<file path="src/rtl/ring_step_div.sv">
// N-position up/down one-hot ring stepped once per programmable prescaler period.
// Ports: clk, clear_n (async low), en, reset (sync), ud, div -> q, pos, tick, div_clk.
module ring_step_div #(
  parameter int N     = 4,
  parameter int DIV_W = 4,
  parameter int PW    = $clog2(N)
) (
  input  logic             clk,
  input  logic             clear_n,
  input  logic             en,
  input  logic             reset,
  input  logic             ud,
  input  logic [DIV_W-1:0] div,
  output logic [N-1:0]     q,
  output logic [PW-1:0]    pos,
  output logic             tick,
  output logic             div_clk
);

  localparam logic [PW:0]   NL   = (PW+1)'(N);
  localparam logic [PW-1:0] PMAX = PW'(N-1);

  logic [DIV_W-1:0] cnt;
  logic [DIV_W-1:0] d_act;
  logic [DIV_W-1:0] div_eff;
  logic [DIV_W:0]   half;
  logic             wrap;
  logic             legal;
  logic [PW-1:0]    pos_nx;

  assign div_eff = (div == '0) ? DIV_W'(1) : div;
  assign wrap    = (cnt == d_act - DIV_W'(1));
  assign legal   = ({1'b0, pos} < NL);
  assign tick    = en & ~reset & wrap & legal;

  // High for the first ceil(D/2) counts of each period.
  assign half    = ({1'b0, d_act} + (DIV_W+1)'(1)) >> 1;
  assign div_clk = ({1'b0, cnt} < half);

  always_comb begin
    pos_nx = pos;
    if (ud)
      pos_nx = (pos == PMAX) ? '0 : pos + PW'(1);
    else
      pos_nx = (pos == '0) ? PMAX : pos - PW'(1);
  end

  for (genvar i = 0; i < N; i++) begin : g_q
    assign q[i] = (pos == PW'(i));
  end

  always_ff @(posedge clk or negedge clear_n) begin
    if (!clear_n) begin
      cnt   <= '0;
      d_act <= DIV_W'(1);
      pos   <= '0;
    end else if (reset) begin
      cnt   <= '0;
      pos   <= '0;
      d_act <= div_eff;
    end else if (!legal) begin
      pos <= '0;
    end else if (en) begin
      if (wrap) begin
        cnt   <= '0;
        d_act <= div_eff;
        pos   <= pos_nx;
      end else begin
        cnt <= cnt + DIV_W'(1);
      end
    end
  end

endmodule

</file>
<file path="config.mk">
export PLATFORM = asap7
export DESIGN_NAME = ring_step_div
export DESIGN_NICKNAME = d
export VERILOG_FILES = /design/src/rtl/ring_step_div.sv
export SDC_FILE = /design/constraint.sdc
export NUM_CORES = 1
export LEC_CHECK = 0
export BUFFER_PORTS_ARGS = -buffer_cell BUFx2_ASAP7_75t_R
export CAP_MARGIN = 20
export CORE_ASPECT_RATIO = 0.8
export CORE_MARGIN = 1.2
export CORE_UTILIZATION = 54
export CORNER = WC
export DETAILED_ROUTE_END_ITERATION = 6
export PLACE_DENSITY_LB_ADDON = 0.15
export REMOVE_ABC_BUFFERS = 1
export SETUP_SLACK_MARGIN = 2.0
export SYNTH_ARGS = -nofsm -noshare
export SYNTH_HDL_FRONTEND = slang
export SYNTH_SLANG_ARGS = --single-unit
</file>
<file path="constraint.sdc">
# times in ps, capacitances in fF
create_clock -name clk -period 450 [get_ports clk]
set_clock_uncertainty 5 [all_clocks]
set_input_delay 67.5 -clock clk [delete_from_list [all_inputs] [get_ports clk]]
set_output_delay 67.5 -clock clk [all_outputs]
set_load 3 [all_outputs]
</file>
Yosys cells after proc, flatten, opt, wreduce, memory -nomap -nowiden
Cells that the tools add are included.

word-level totals
  register bits = 10
  input bits = 9
  logic and storage cells = 34

operators by class
  add/subtract/negate cells = 5
  order comparisons = 1
  equality and inequality tests = 4
  mux-type cells = 13
  bitwise gates (word level) = 3
  reductions and logical operators = 5

operators with widths
  operator             number
  $mux 4               7
  $mux 2               6
  $add 4x1->5 const B  1
  $add 4x1->4 const B  1
  $eq 2x2->1 const B   2
  $eq 4x4->1           1
  $logic_not 4->1      1
  $lt 4x4->1           1
  $reduce_bool 2->1    2
  $sub 4x1->4 const B  1
  $add 2x1->2 const B  1
  $and 1x1->1          2
  $eq 2x1->1 const B   1
  $logic_not 2->1      1
  $reduce_and 2->1     1
  $sub 2x1->2 const B  1
  $not 1->1            1

Depth between registers and ports, before layout
Gate-level depths: netlist of the first run.

  word-level depth = 6
  gate-level depth with buffers = 6
  mapped depth without buffers = 5

Worst setup path after synthesis of the first run
No wires, ideal clock.

  path type = register to output
  from = register d_act[1]
  to = output port tick
  data arrival time = 332.8 ps
  required time = 377.5 ps
  slack = 44.7 ps
  stages on the path, launching flop included = 5
  cells stage by stage = DFFASRHQNx1 > NAND2x1 > AND4x1 > AO211x2 > AND3x1

between the ends
  longest elaborated chain between the ends = 3

RTL lines
  element                   RTL line  RTL
  start: declaration        24        logic [DIV_W-1:0] d_act;
  start signal: assignment  60        d_act <= div_eff;
  start signal: assignment  66        d_act <= div_eff;
  $sub 4x1->4               32        assign wrap = (cnt == d_act - DIV_W'(1));
  $eq 4x4->1                32
  $and 1x1->1               34        assign tick = en & ~reset & wrap & legal;
  end: declaration          16        output logic tick,

No other way between the ends.

Worst setup path after layout of the first run
  from = register d_act[0]
  to = output port div_clk

between the ends
  longest elaborated chain between the ends = 2

RTL lines
  element           RTL line  RTL
  $add 4x1->5       37        assign half = ({1'b0, d_act} + (DIV_W+1)'(1)) >> 1;
  $lt 4x4->1        38        assign div_clk = ({1'b0, cnt} < half);
  end: declaration  17        output logic div_clk

No other way between the ends.

==> out/results.tsv, run 1 <==
stage	metric	value	unit
worst_hold_path	Hold Path Class	in2async	
die	Core Box Area	19.0	um^2
place	placed inst area	13.6	um^2
routing	initial drt markers	21	
die	Top Ports	17	
logic_synthesis	post-synthesis sequential area ratio	33.8	%
final_layout	ant diodes	0	
routing	DRC	0	
place	Post-Place Worst Slack	20.2	ps
timing	RSZ-0062 raised after global routing	true	
cts	total CTS buffers	3	
worst_setup_path	kind of critical path	reg2out	
timing	total negative slack	-83.3	ps
logic_synthesis	Mapped Area	11.2	um^2
die	FP Rows	14	
timing	max frequency	2.02	GHz
routing	DR WL/cell	1.55	um
logic_synthesis	Synth top cells by count	DFFASRHQNx1 (10), INVx1 (10), NOR2x1 (9)	
global_route	total track usage	6.03	%
worst_setup_path	nature of the critical path endpoint	primary output	
final_layout	number of fill cells	86	
logic_synthesis	ys flop type	DFFASRHQNx1	
global_route	first-pass GRT wire length	365	um
place	gp weighted congestion	0.496	
run_status	outcome	finished with violations	
logic_synthesis	most area-consuming cells after synthesis	DFFASRHQNx1 (34%), NOR2x1 (7.0%), AND2x2 (4.7%)	
run_status	failing checks	setup timing	
cts	CTS Sinks	10	
final_layout	area growth from synthesis to layout	32.2	%
logic_synthesis	synth unique cells	30	
timing	Setup Viol. Count Final	2	
timing	worst setup margin	-45.9	ps
routing	vias	915	
routing	vias per cell	6.02	
global_route	pin count of the biggest net entering global routing	11	
worst_setup_path	Setup crit start kind	flip-flop	
worst_setup_path	data required time of the critical path	378	ps
worst_setup_path	Worst Path Max Fanout	6	
power_and_ir_drop	Psw	23.4	uW
logic_synthesis	cells after synthesis	84	
power_and_ir_drop	clock power share	27.6	%
timing	fin crit share	110	%
power_and_ir_drop	peak supply drop	2090	uV
final_layout	nets	134	
logic_synthesis	Synth warnings	1	
die	Die X-Extent	7.50	um
final_layout	post-route cell area	14.8	um^2
power_and_ir_drop	internal power	42.6	uW
logic_synthesis	asr flop ratio synth	100	%
power_and_ir_drop	Power Density	4460	nW/um^2
timing	minimum clock period	496	ps
logic_synthesis	Synth area leader	DFFASRHQNx1	
cts	CTS tree	built	
logic_synthesis	Synth top area share	33.8	%
die	die area	48.6	um^2
worst_setup_path	crit path DAT	423	ps
timing	Rel. slew slack	68.8	%
final_layout	Util after Layout	78.2	%
cts	clock latency on the worst-skew pair	60	ps
place	HPWL after DPL	178	um
routing	Detail Route Antenna Nets	0	
routing	final wirelength	236	um
final_layout	fraction of layout cells with a size suffix above 1	48.4	%
cts	H-tree levels	1	
routing	DRT Pass-1 Iters	2	
power_and_ir_drop	switch share	35.4	%
logic_synthesis	number of synthesized register bits	10	
cts	Max Buffers Root-to-Sink	2	
place	count of input and output buffers	16	
timing	Hold Vio Cnt, Final	0	
cts	Reg clk slew, reported paths	30	ps
timing	final max-slew violation count	0	
timing	worst slew pin tran	99.8	ps
power_and_ir_drop	LEAKAGE	160	nW
power_and_ir_drop	Reg power frac	29.6	%
cts	Root Driver	BUFx2	
run	max-cap violation count	0	
die	Starting Density	59.1	%
global_route	vias in the first global route	825	
global_route	Overflow after GRT	0	
power_and_ir_drop	Logic pwr share	42.8	%
die	Die Span Y	6.48	um
logic_synthesis	syn avg cell area	0.134	um^2
power by group through the flow:
stage | Clock, mW | Combinational, mW | Sequential [mW]
final | 0.0183 | 0.0283 | 0.0196
after global placement | 0 | 0.0244 | 0.0200
after floorplan | 0 | 0.0186 | 0.0204
after global routing | 0.0191 | 0.0297 | 0.0197
after CTS | 0.0184 | 0.0262 | 0.0197
after detailed placement | 0 | 0.0248 | 0.0201
area by class of cell:
type                       count  area, um^2  area share, %
clock buffer                   4       0.394           2.65
inverter                      10       0.437           2.95
multi-input combinational     60        6.66           44.9
sequential                    10        3.79           25.5
tap                           28       0.816           5.50
tie                           10       0.437           2.95
timing repair buffer          30        2.30           15.5
per-stage QoR:
step | total power [mW] | hold slack, ps | cells
finish | 0.0662 | 23.3 | 152
global route | 0.0685 | 22.6 | 152
CTS | 0.0643 | 0.741 | 144
detailed placement | 0.0449 | 71.4 | 138
global placement | 0.0443 | 70.9 | 138
floorplan | 0.0390 | 19.7 | 90
kinds of logic after synthesis:
family          after synthesis  share of synthesized area [%]
other cells                   1                          0.390
compound gates               20                           21.9
simple gates                 34                           28.6
flops                        10                           33.8
buf+inv                      13                           6.49
xor+xnor                      6                           8.83
worst max-delay path: stages, from the launching register on:
cell and delay [ps]:
DFFASRHQNx1 119, NAND2x1 39, OA211x2 65, OA21x2 40, OA21x2 36, OA21x2 38
BUFx6f 28
what timing repair did:
| action | 4_1_cts | 5_1_grt |
|---|---|---|
| hold endpoints to repair | 0 | 8 |
| pin swaps | 4 | 5 |
| hold buffers | 0 | 1 |
| setup buffers | 2 | 7 |
| setup endpoints to repair | 2 | 6 |
| gates resized for setup | 2 | 2 |
registers in the layout, indices dropped and copies added (netlist names):
name,cells
cnt,4
d_act,4
pos,2
path summary, 6_finish.rpt:
check	start	to	slack [ps]	depth (start not counted)
min in group clk	div[2]	d_act[2]$_DFFE_PN0P_	34	2
max	d_act[0]$_DFFE_PN1P_	div_clk	-46	6
max reg2reg	d_act[1]$_DFFE_PN0P_	d_act[1]$_DFFE_PN0P_	7	7
min	clear_n	cnt[2]$_DFFE_PN0P_	23	2
max in group asynchronous	clear_n	d_act[0]$_DFFE_PN1P_	369	2
min reg2reg	pos[1]$_DFFE_PN0P_	pos[1]$_DFFE_PN0P_	122	2
placed cells by master (no fill, tap or decap), drive strengths merged:
| cell | n |
|---|---|
| AO22 | 3 |
| AOI211 | 1 |
| TIEHI | 10 |
| OA211 | 2 |
| DFFASRHQN | 10 |
| NAND3 | 1 |
| OAI21 | 2 |
| OR3 | 5 |
| AOI21 | 1 |
| AND2 | 6 |
| AND5 | 1 |
| AO21 | 4 |
| AO211 | 1 |
| XNOR2 | 4 |
| OA21 | 5 |
| BUF | 34 |
| AND3 | 2 |
| NAND2 | 5 |
| AOI22 | 1 |
| NOR2 | 9 |
| XOR2 | 2 |
| OR2 | 1 |
| INV | 10 |
| AND4 | 4 |
per-layer routing:
metal	share of wire (%)	track usage (%)	vias up	wire length [um]
M7	0	0	-	0
M6	0	0	0	0
M5	5.9	3.02	0	14
M4	7.6	2.83	18	18
M3	52	12.7	52	122
M2	34	10.9	494	81
M1	-	-	351	-
(Power assumes the default switching activity.)
==> run 2: changes to the inputs <==
--- a/config.mk
+++ b/config.mk
@@ -5,14 +5,15 @@
 export SDC_FILE = /design/constraint.sdc
 export NUM_CORES = 1
 export LEC_CHECK = 0
+export ABC_CLOCK_PERIOD_IN_PS = 450
 export BUFFER_PORTS_ARGS = -buffer_cell BUFx2_ASAP7_75t_R
 export CAP_MARGIN = 20
-export CORE_ASPECT_RATIO = 0.8
 export CORE_MARGIN = 1.2
-export CORE_UTILIZATION = 54
+export CORE_UTILIZATION = 57
 export CORNER = WC
+export CTS_BUF_LIST = BUFx8_ASAP7_75t_R
 export DETAILED_ROUTE_END_ITERATION = 6
-export PLACE_DENSITY_LB_ADDON = 0.15
+export PLACE_DENSITY = 0.83
 export REMOVE_ABC_BUFFERS = 1
 export SETUP_SLACK_MARGIN = 2.0
 export SYNTH_ARGS = -nofsm -noshare
==> run 2 against run 1 <==
The flow still finishes with violations (setup timing). Clock-buffer cell count fell by 1. Sequential share of layout area is 0.80 points lower. Critical path type unchanged. Register-to-register slack is essentially flat. Flip-flop and latch count did not move. Die area fell by 3.7%. Global-route usage grew 0.98 points. Critical endpoint unchanged. Largest cell class unchanged. Utilization up 8.3 points. Clock power grew 36%. Setup slack improved by 20 ps. Critical path depth did not move. Wire length increased by 5.5%.
==> out/results.tsv, run 2 (synthesis gave the netlist of run 1 again) <==
stage	metric	value	unit
place	count of input and output buffers	16	
worst_setup_path	kind of critical path	reg2out	
routing	Detail Route Antenna Nets	0	
cts	Root Driver	BUFx8	
power_and_ir_drop	Total Power	74.1	uW
timing	fin crit share	106	%
final_layout	largest registers	cnt x4, d_act x4, pos x2	
final_layout	FF/Latch Area	3.79	um^2
routing	DRT Pass-1 Iters	2	
final_layout	Util after Layout	86.5	%
timing	total negative slack	-51.0	ps
routing	DR WL/cell	1.60	um
worst_setup_path	Setup crit start kind	flip-flop	
place	placed inst area	13.7	um^2
timing	Rel. slew slack	68.7	%
timing	Setup Viol. Count Final	2	
timing	Hold Vio Cnt, Final	0	
final_layout	commonest non-fill, non-tap cells in the layout	BUFx2 (28), INVx1 (10), DFFASRHQNx1 (10), TIEHIx1 (10), NOR2x1 (9)	
worst_setup_path	reg-to-reg startpoint	d_act[1]$_DFFE_PN0P_	
global_route	vias in the first global route	922	
timing	minimum clock period	476	ps
final_layout	post-route cell area	15.3	um^2
worst_setup_path	reg-to-reg setup timing slack	7	ps
die	Core Box Area	17.7	um^2
power_and_ir_drop	Power Density	4830	nW/um^2
worst_hold_path	Hold Path Class	in2async	
global_route	pin count of the biggest net entering global routing	11	
global_route	Overflow after GRT	0	
worst_setup_path	Worst Path Max Fanout	4	
timing	max frequency	2.10	GHz
place	HPWL after DPL	161	um
final_layout	Finished Layout Cells	156	
timing	RSZ-0062 raised after global routing	true	
die	Starting Density	63.4	%
global_route	first-pass GRT wire length	393	um
worst_setup_path	r2r worst-path depth	8	
power_and_ir_drop	LEAKAGE	172	nW
run_status	failing checks	setup timing	
final_layout	commonest non-fill, non-tap cell in the layout	BUFx2	
timing	final max-slew violation count	0	
cts	Max Buffers Root-to-Sink	2	
final_layout	area growth from synthesis to layout	36.5	%
routing	final wirelength	249	um
worst_setup_path	r2r endpoint	d_act[3]$_DFFE_PN0P_	
die	FP Rows	15	
routing	DRC	0	
cts	total CTS buffers	3	
cts	H-tree levels	1	
routing	vias per cell	6.16	
die	die area	46.7	um^2
run_status	outcome	finished with violations	
final_layout	ant diodes	0	
final_layout	multi-input combinational cell area	6.66	um^2
final_layout	number of fill cells	75	
cts	Reg clk slew, reported paths	16	ps
power_and_ir_drop	peak supply drop	2030	uV
final_layout	fraction of layout cells with a size suffix above 1	49.2	%
run	max-cap violation count	0	
cts	CTS tree	built	
cts	CTS Sinks	10	
routing	vias	961	
timing	worst slew pin tran	100	ps
place	dpl cells	140	
die	Die X-Extent	6.84	um
die	Top Ports	17	
worst_setup_path	nature of the critical path endpoint	primary output	
final_layout	nets	137	
cts	clock latency on the worst-skew pair	59	ps
timing	worst setup margin	-25.9	ps
global_route	total track usage	7.01	%
die	Die Span Y	6.84	um
place	gp weighted congestion	0.505	
worst_setup_path	data required time of the critical path	378	ps
worst_setup_path	crit path DAT	403	ps
routing	initial drt markers	35	
## run 2: cell types whose count changed in the layout (fill, tap and decap cells not counted), sizes merged
cell | previous run | this run
BUF | 34 | 36
## run 2: power by group
part           switching [mW]  internal, mW
logic                  0.0140        0.0155
clock network         0.00711        0.0176
registers             0.00272        0.0168
total                  0.0239        0.0500
## run 2: repair_timing
| action | in CTS | in global routing |
|---|---|---|
| endpoints found under the hold margin | 0 | 0 |
| setup buffers | 10 | 3 |
| pin swaps | 8 | 9 |
| resized for setup | 3 | 4 |
| hold buffers | 0 | 0 |
| endpoints found under the setup margin | 2 | 2 |
## run 2: through the flow
step	setup WS (ps)	hold slack [ps]
6_report	-25.9	6.53
5_1_grt	-35.2	7.38
4_1_cts	-22.9	7.16
3_5_place_dp	19.0	71.8
3_3_place_gp	21.5	71.5
2_1_floorplan	44.7	19.7
## run 2: area by class of cell
| cell class | instances | area share (%) |
|---|---|---|
| flip-flops and latches | 10 | 24.7 |
| multi-input cells | 60 | 43.5 |
| repair buffers | 33 | 16.9 |
| clock buffers | 3 | 3.43 |
| inverters | 10 | 2.85 |
| well taps | 30 | 5.71 |
| tie cells | 10 | 2.85 |
## run 2: critical path, stage by stage (launching register included)
cell and delay, ps:
DFFASRHQNx1 105, NAND2x1 36, OA211x2 61, OA21x2 39
OA21x2 36, OA21x2 38, BUFx6f 28
## run 2: worst max path at each step
stage / from / end / slack (ps) / cells past startpoint
detailed placement: d_act[1]$_DFFE_PN0P_ / div_clk / 19 / 6
floorplan: d_act[1]$_DFFE_PN0P_ / tick / 45 / 4
finish: d_act[0]$_DFFE_PN1P_ / div_clk / -26 / 6
CTS: d_act[0]$_DFFE_PN1P_ / div_clk / -23 / 6
global placement: d_act[1]$_DFFE_PN0P_ / div_clk / 21 / 6
global route: d_act[1]$_DFFE_PN0P_ / div_clk / -35 / 7
## run 2: routing by layer
metal | GRT usage (%) | up-vias | routed length, um
M1 | - | 356 | -
M2 | 14.1 | 516 | 81
M3 | 14.3 | 77 | 122
M4 | 4.00 | 12 | 36
M5 | 1.86 | 0 | 8
M6 | 0 | 0 | 0
M7 | 0 | - | 0
==> run 3: changes to the inputs <==
--- a/config.mk
+++ b/config.mk
@@ -5,15 +5,17 @@
 export SDC_FILE = /design/constraint.sdc
 export NUM_CORES = 1
 export LEC_CHECK = 0
+export ABC_AREA = 1
 export ABC_CLOCK_PERIOD_IN_PS = 450
 export BUFFER_PORTS_ARGS = -buffer_cell BUFx2_ASAP7_75t_R
 export CAP_MARGIN = 20
+export CORE_ASPECT_RATIO = 0.8
 export CORE_MARGIN = 1.2
 export CORE_UTILIZATION = 57
 export CORNER = WC
 export CTS_BUF_LIST = BUFx8_ASAP7_75t_R
 export DETAILED_ROUTE_END_ITERATION = 6
-export PLACE_DENSITY = 0.83
+export PLACE_DENSITY = 0.82
 export REMOVE_ABC_BUFFERS = 1
 export SETUP_SLACK_MARGIN = 2.0
 export SYNTH_ARGS = -nofsm -noshare
==> constraint.sdc (replaced) <==
# times in ps, capacitances in fF
create_clock -name clk -period 450 [get_ports clk]
set_clock_uncertainty 5 [all_clocks]
set_input_delay 67.5 -clock clk [delete_from_list [all_inputs] [get_ports clk]]
set_output_delay 67.5 -clock clk [all_outputs]
set_load 1 [all_outputs]
==> run 3 against run 2 <==
The flow still finishes with violations (setup timing). Power grew 66%. Register-to-register slack worse by 23 ps. Fmax shrank 3.6%. Clock power is 27% higher. Combinational power increased by 110%. Critical path depth did not move. Non-clock buffer count decreased by 11. Synthesized cell count grew 8.3%. Critical path type unchanged. Largest power group unchanged. Highest routed layer unchanged.
==> out/results.tsv, run 3 <==
stage	metric	value	unit
routing	initial drt markers	13	
worst_setup_path	Top cell by count, worst path	AO21x1	
die	FP Rows	14	
worst_setup_path	CP max stage cell	DFFASRHQNx1	
worst_setup_path	peak per-stage delay on the critical path	127	ps
worst_setup_path	Worst Path Max Fanout	6	
final_layout	commonest non-fill, non-tap cell in the layout	BUFx2	
logic_synthesis	Synth area leader	DFFASRHQNx1	
final_layout	Util after Layout	81.3	%
cts	Max Buffers Root-to-Sink	2	
cts	CTS tree	built	
power_and_ir_drop	peak supply drop	3640	uV
cts	Root Driver	BUFx8	
timing	total negative slack	-171	ps
logic_synthesis	cells after synthesis	91	
place	placed inst area	14.5	um^2
worst_setup_path	CP bufs+invs	1	
timing	worst setup margin	-43.9	ps
worst_setup_path	cells along the critical path	NOR2x1, XOR2x2, MAJx2, AO21x1, AO21x1, BUFx3	
routing	M2 Wirelength	83	um
worst_setup_path	data required time of the critical path	378	ps
timing	worst slew pin tran	100	ps
run_status	outcome	finished with violations	
worst_setup_path	Setup crit start kind	flip-flop	
logic_synthesis	Synth warnings	1	
final_layout	fraction of layout cells with a size suffix above 1	42.4	%
cts	clock latency on the worst-skew pair	60	ps
final_layout	nets	135	
worst_setup_path	CP Depth	6	
die	Core Box Area	19.0	um^2
worst_setup_path	reg-to-reg startpoint	d_act[0]$_DFFE_PN1P_	
routing	vias	852	
timing	final max-slew violation count	0	
place	count of input and output buffers	16	
place	gp weighted congestion	0.486	
logic_synthesis	most area-consuming cells after synthesis	DFFASRHQNx1 (32%), XOR2x2 (9.4%), NAND2x1 (8.8%)	
logic_synthesis	ys flop type	DFFASRHQNx1	
routing	DRC	0	
run	max-cap violation count	0	
timing	fin crit share	110	%
routing	vias per cell	5.57	
timing	Setup Viol. Count Final	9	
logic_synthesis	post-synthesis sequential area ratio	31.9	%
final_layout	Finished Layout Cells	153	
global_route	Overflow after GRT	0	
global_route	vias in the first global route	826	
worst_setup_path	kind of critical path	reg2out	
routing	WL M3	112	um
logic_synthesis	Synth top area share	31.9	%
worst_setup_path	r2r worst-path depth	10	
routing	final wirelength	222	um
die	die area	48.6	um^2
place	dpl cells	147	
die	Die X-Extent	7.50	um
place	Post-Place Worst Slack	10.4	ps
worst_setup_path	crit path DAT	421	ps
logic_synthesis	asr flop ratio synth	100	%
worst_hold_path	Hold Path Class	in2async	
place	HPWL after DPL	182	um
timing	minimum clock period	494	ps
timing	Hold Vio Cnt, Final	0	
routing	DR WL/cell	1.45	um
power_and_ir_drop	Power Density	7970	nW/um^2
global_route	total track usage	6.05	%
timing	hold_ws	4.73	ps
power_and_ir_drop	LEAKAGE	161	nW
logic_synthesis	number of synthesized register bits	10	
cts	H-tree levels	1	
die	Top Ports	17	
worst_setup_path	nature of the critical path endpoint	primary output	
timing	max frequency	2.02	GHz
run_status	failing checks	setup timing	
cts	CTS Sinks	10	
worst_setup_path	family with the most delay on the worst path	flip-flops	
final_layout	post-route cell area	15.4	um^2
worst_setup_path	reg-to-reg setup timing slack	-16	ps
global_route	pin count of the biggest net entering global routing	11	
final_layout	area growth from synthesis to layout	29.8	%
final_layout	ant diodes	0	
routing	wire length on M4	18	um
routing	Detail Route Antenna Nets	0	
logic_synthesis	Mapped Area	11.9	um^2
global_route	first-pass GRT wire length	369	um
logic_synthesis	synth unique cells	22	
routing	DRT Pass-1 Iters	2	
logic_synthesis	syn avg cell area	0.131	um^2
power_and_ir_drop	Total Power	123	uW
final_layout	commonest non-fill, non-tap cells in the layout	BUFx2 (17), NAND2x1 (12), INVx1 (11), DFFASRHQNx1 (10), TIEHIx1 (10)	
die	Die Span Y	6.48	um
cts	Reg clk slew, reported paths	17	ps
timing	RSZ-0062 raised after global routing	true	
final_layout	largest registers	cnt x4, d_act x4, pos x2	
die	Starting Density	62.6	%
cts	total CTS buffers	3	
cts	cts hold-fix bufs	0	
worst_setup_path	r2r endpoint	d_act[2]$_DFFE_PN0P_	
timing	Rel. slew slack	68.7	%
logic_synthesis	Synth top cells by count	INVx1 (12), NAND2x1 (12), DFFASRHQNx1 (10)	
==> run 3: cell count changes in the layout (fill, tap and decap cells not counted), moves of 4 or more <==
cell     change
BUFx2       -11
NAND2x1      +8
XOR2x2       +6
AOI21x1      +5
OR3x1        -5
OA21x2       -4
OAI21x1      +4
==> run 3: layer usage <==
| metal | share of wire [%] | track usage, % |
|---|---|---|
| M2 | 37 | 12.4 |
| M7 | 0 | 0 |
| M6 | 0 | 0 |
| M3 | 50 | 12.6 |
| M4 | 8.1 | 2.33 |
| M5 | 2.7 | 2.04 |
==> run 3: area by class of cell <==
| type | instances | area, um^2 |
|---|---|---|
| fillers | 96 | 3.56 |
| repair buffers | 22 | 1.74 |
| flip-flops and latches | 10 | 3.79 |
| well taps | 28 | 0.816 |
| tie cells | 10 | 0.437 |
| inverters | 14 | 0.656 |
| multi-input cells | 65 | 7.29 |
| clock buffers | 4 | 0.700 |
==> run 3: worst max-delay path by stage <==
stage	start	end	slack (ps)
floorplan	d_act[0]$_DFFE_PN1P_	pos[1]$_DFFE_PN0P_	18
global placement	d_act[0]$_DFFE_PN1P_	div_clk	18
detailed placement	d_act[0]$_DFFE_PN1P_	div_clk	10
CTS	d_act[0]$_DFFE_PN1P_	div_clk	-44
global route	d_act[0]$_DFFE_PN1P_	div_clk	-54
finish	d_act[0]$_DFFE_PN1P_	div_clk	-44
==> run 3: repair_timing <==
item | in CTS | in global routing
endpoints found under the hold margin | 0 | 0
cloned | 0 | 0
setup endpoints to repair | 2 | 11
setup buffers | 2 | 0
resized for setup | 4 | 1
pin swaps | 7 | 2
==> run 3: where the power goes <==
group          leakage, nW  internal [mW]  switching, mW
clock                 13.2         0.0234        0.00791
combinational          127         0.0327         0.0293
sequential            21.4         0.0228        0.00655
==> run 3: cell families after synthesis <==
| kind of cell | share of synthesized area, % |
|---|---|
| and+or+nand+nor | 29.2 |
| xor gates and xnor gates | 15.0 |
| DFF | 31.9 |
| AOI/OAI and AO/OA | 16.1 |
| other | 0.368 |
| adders and majority gates | 1.10 |
| buffers and inverters | 6.38 |
==> run 3: worst reg2reg max path: stages (launching register included) <==
cell and delay, ps:
DFFASRHQNx1 127, BUFx2 51, XNOR2x2 44, AOI21x1 18, NAND2x2 31, NOR2x2 25, BUFx3 32, AOI21x1 28
BUFx6f 39, NAND2x1 19, NAND2x1 18
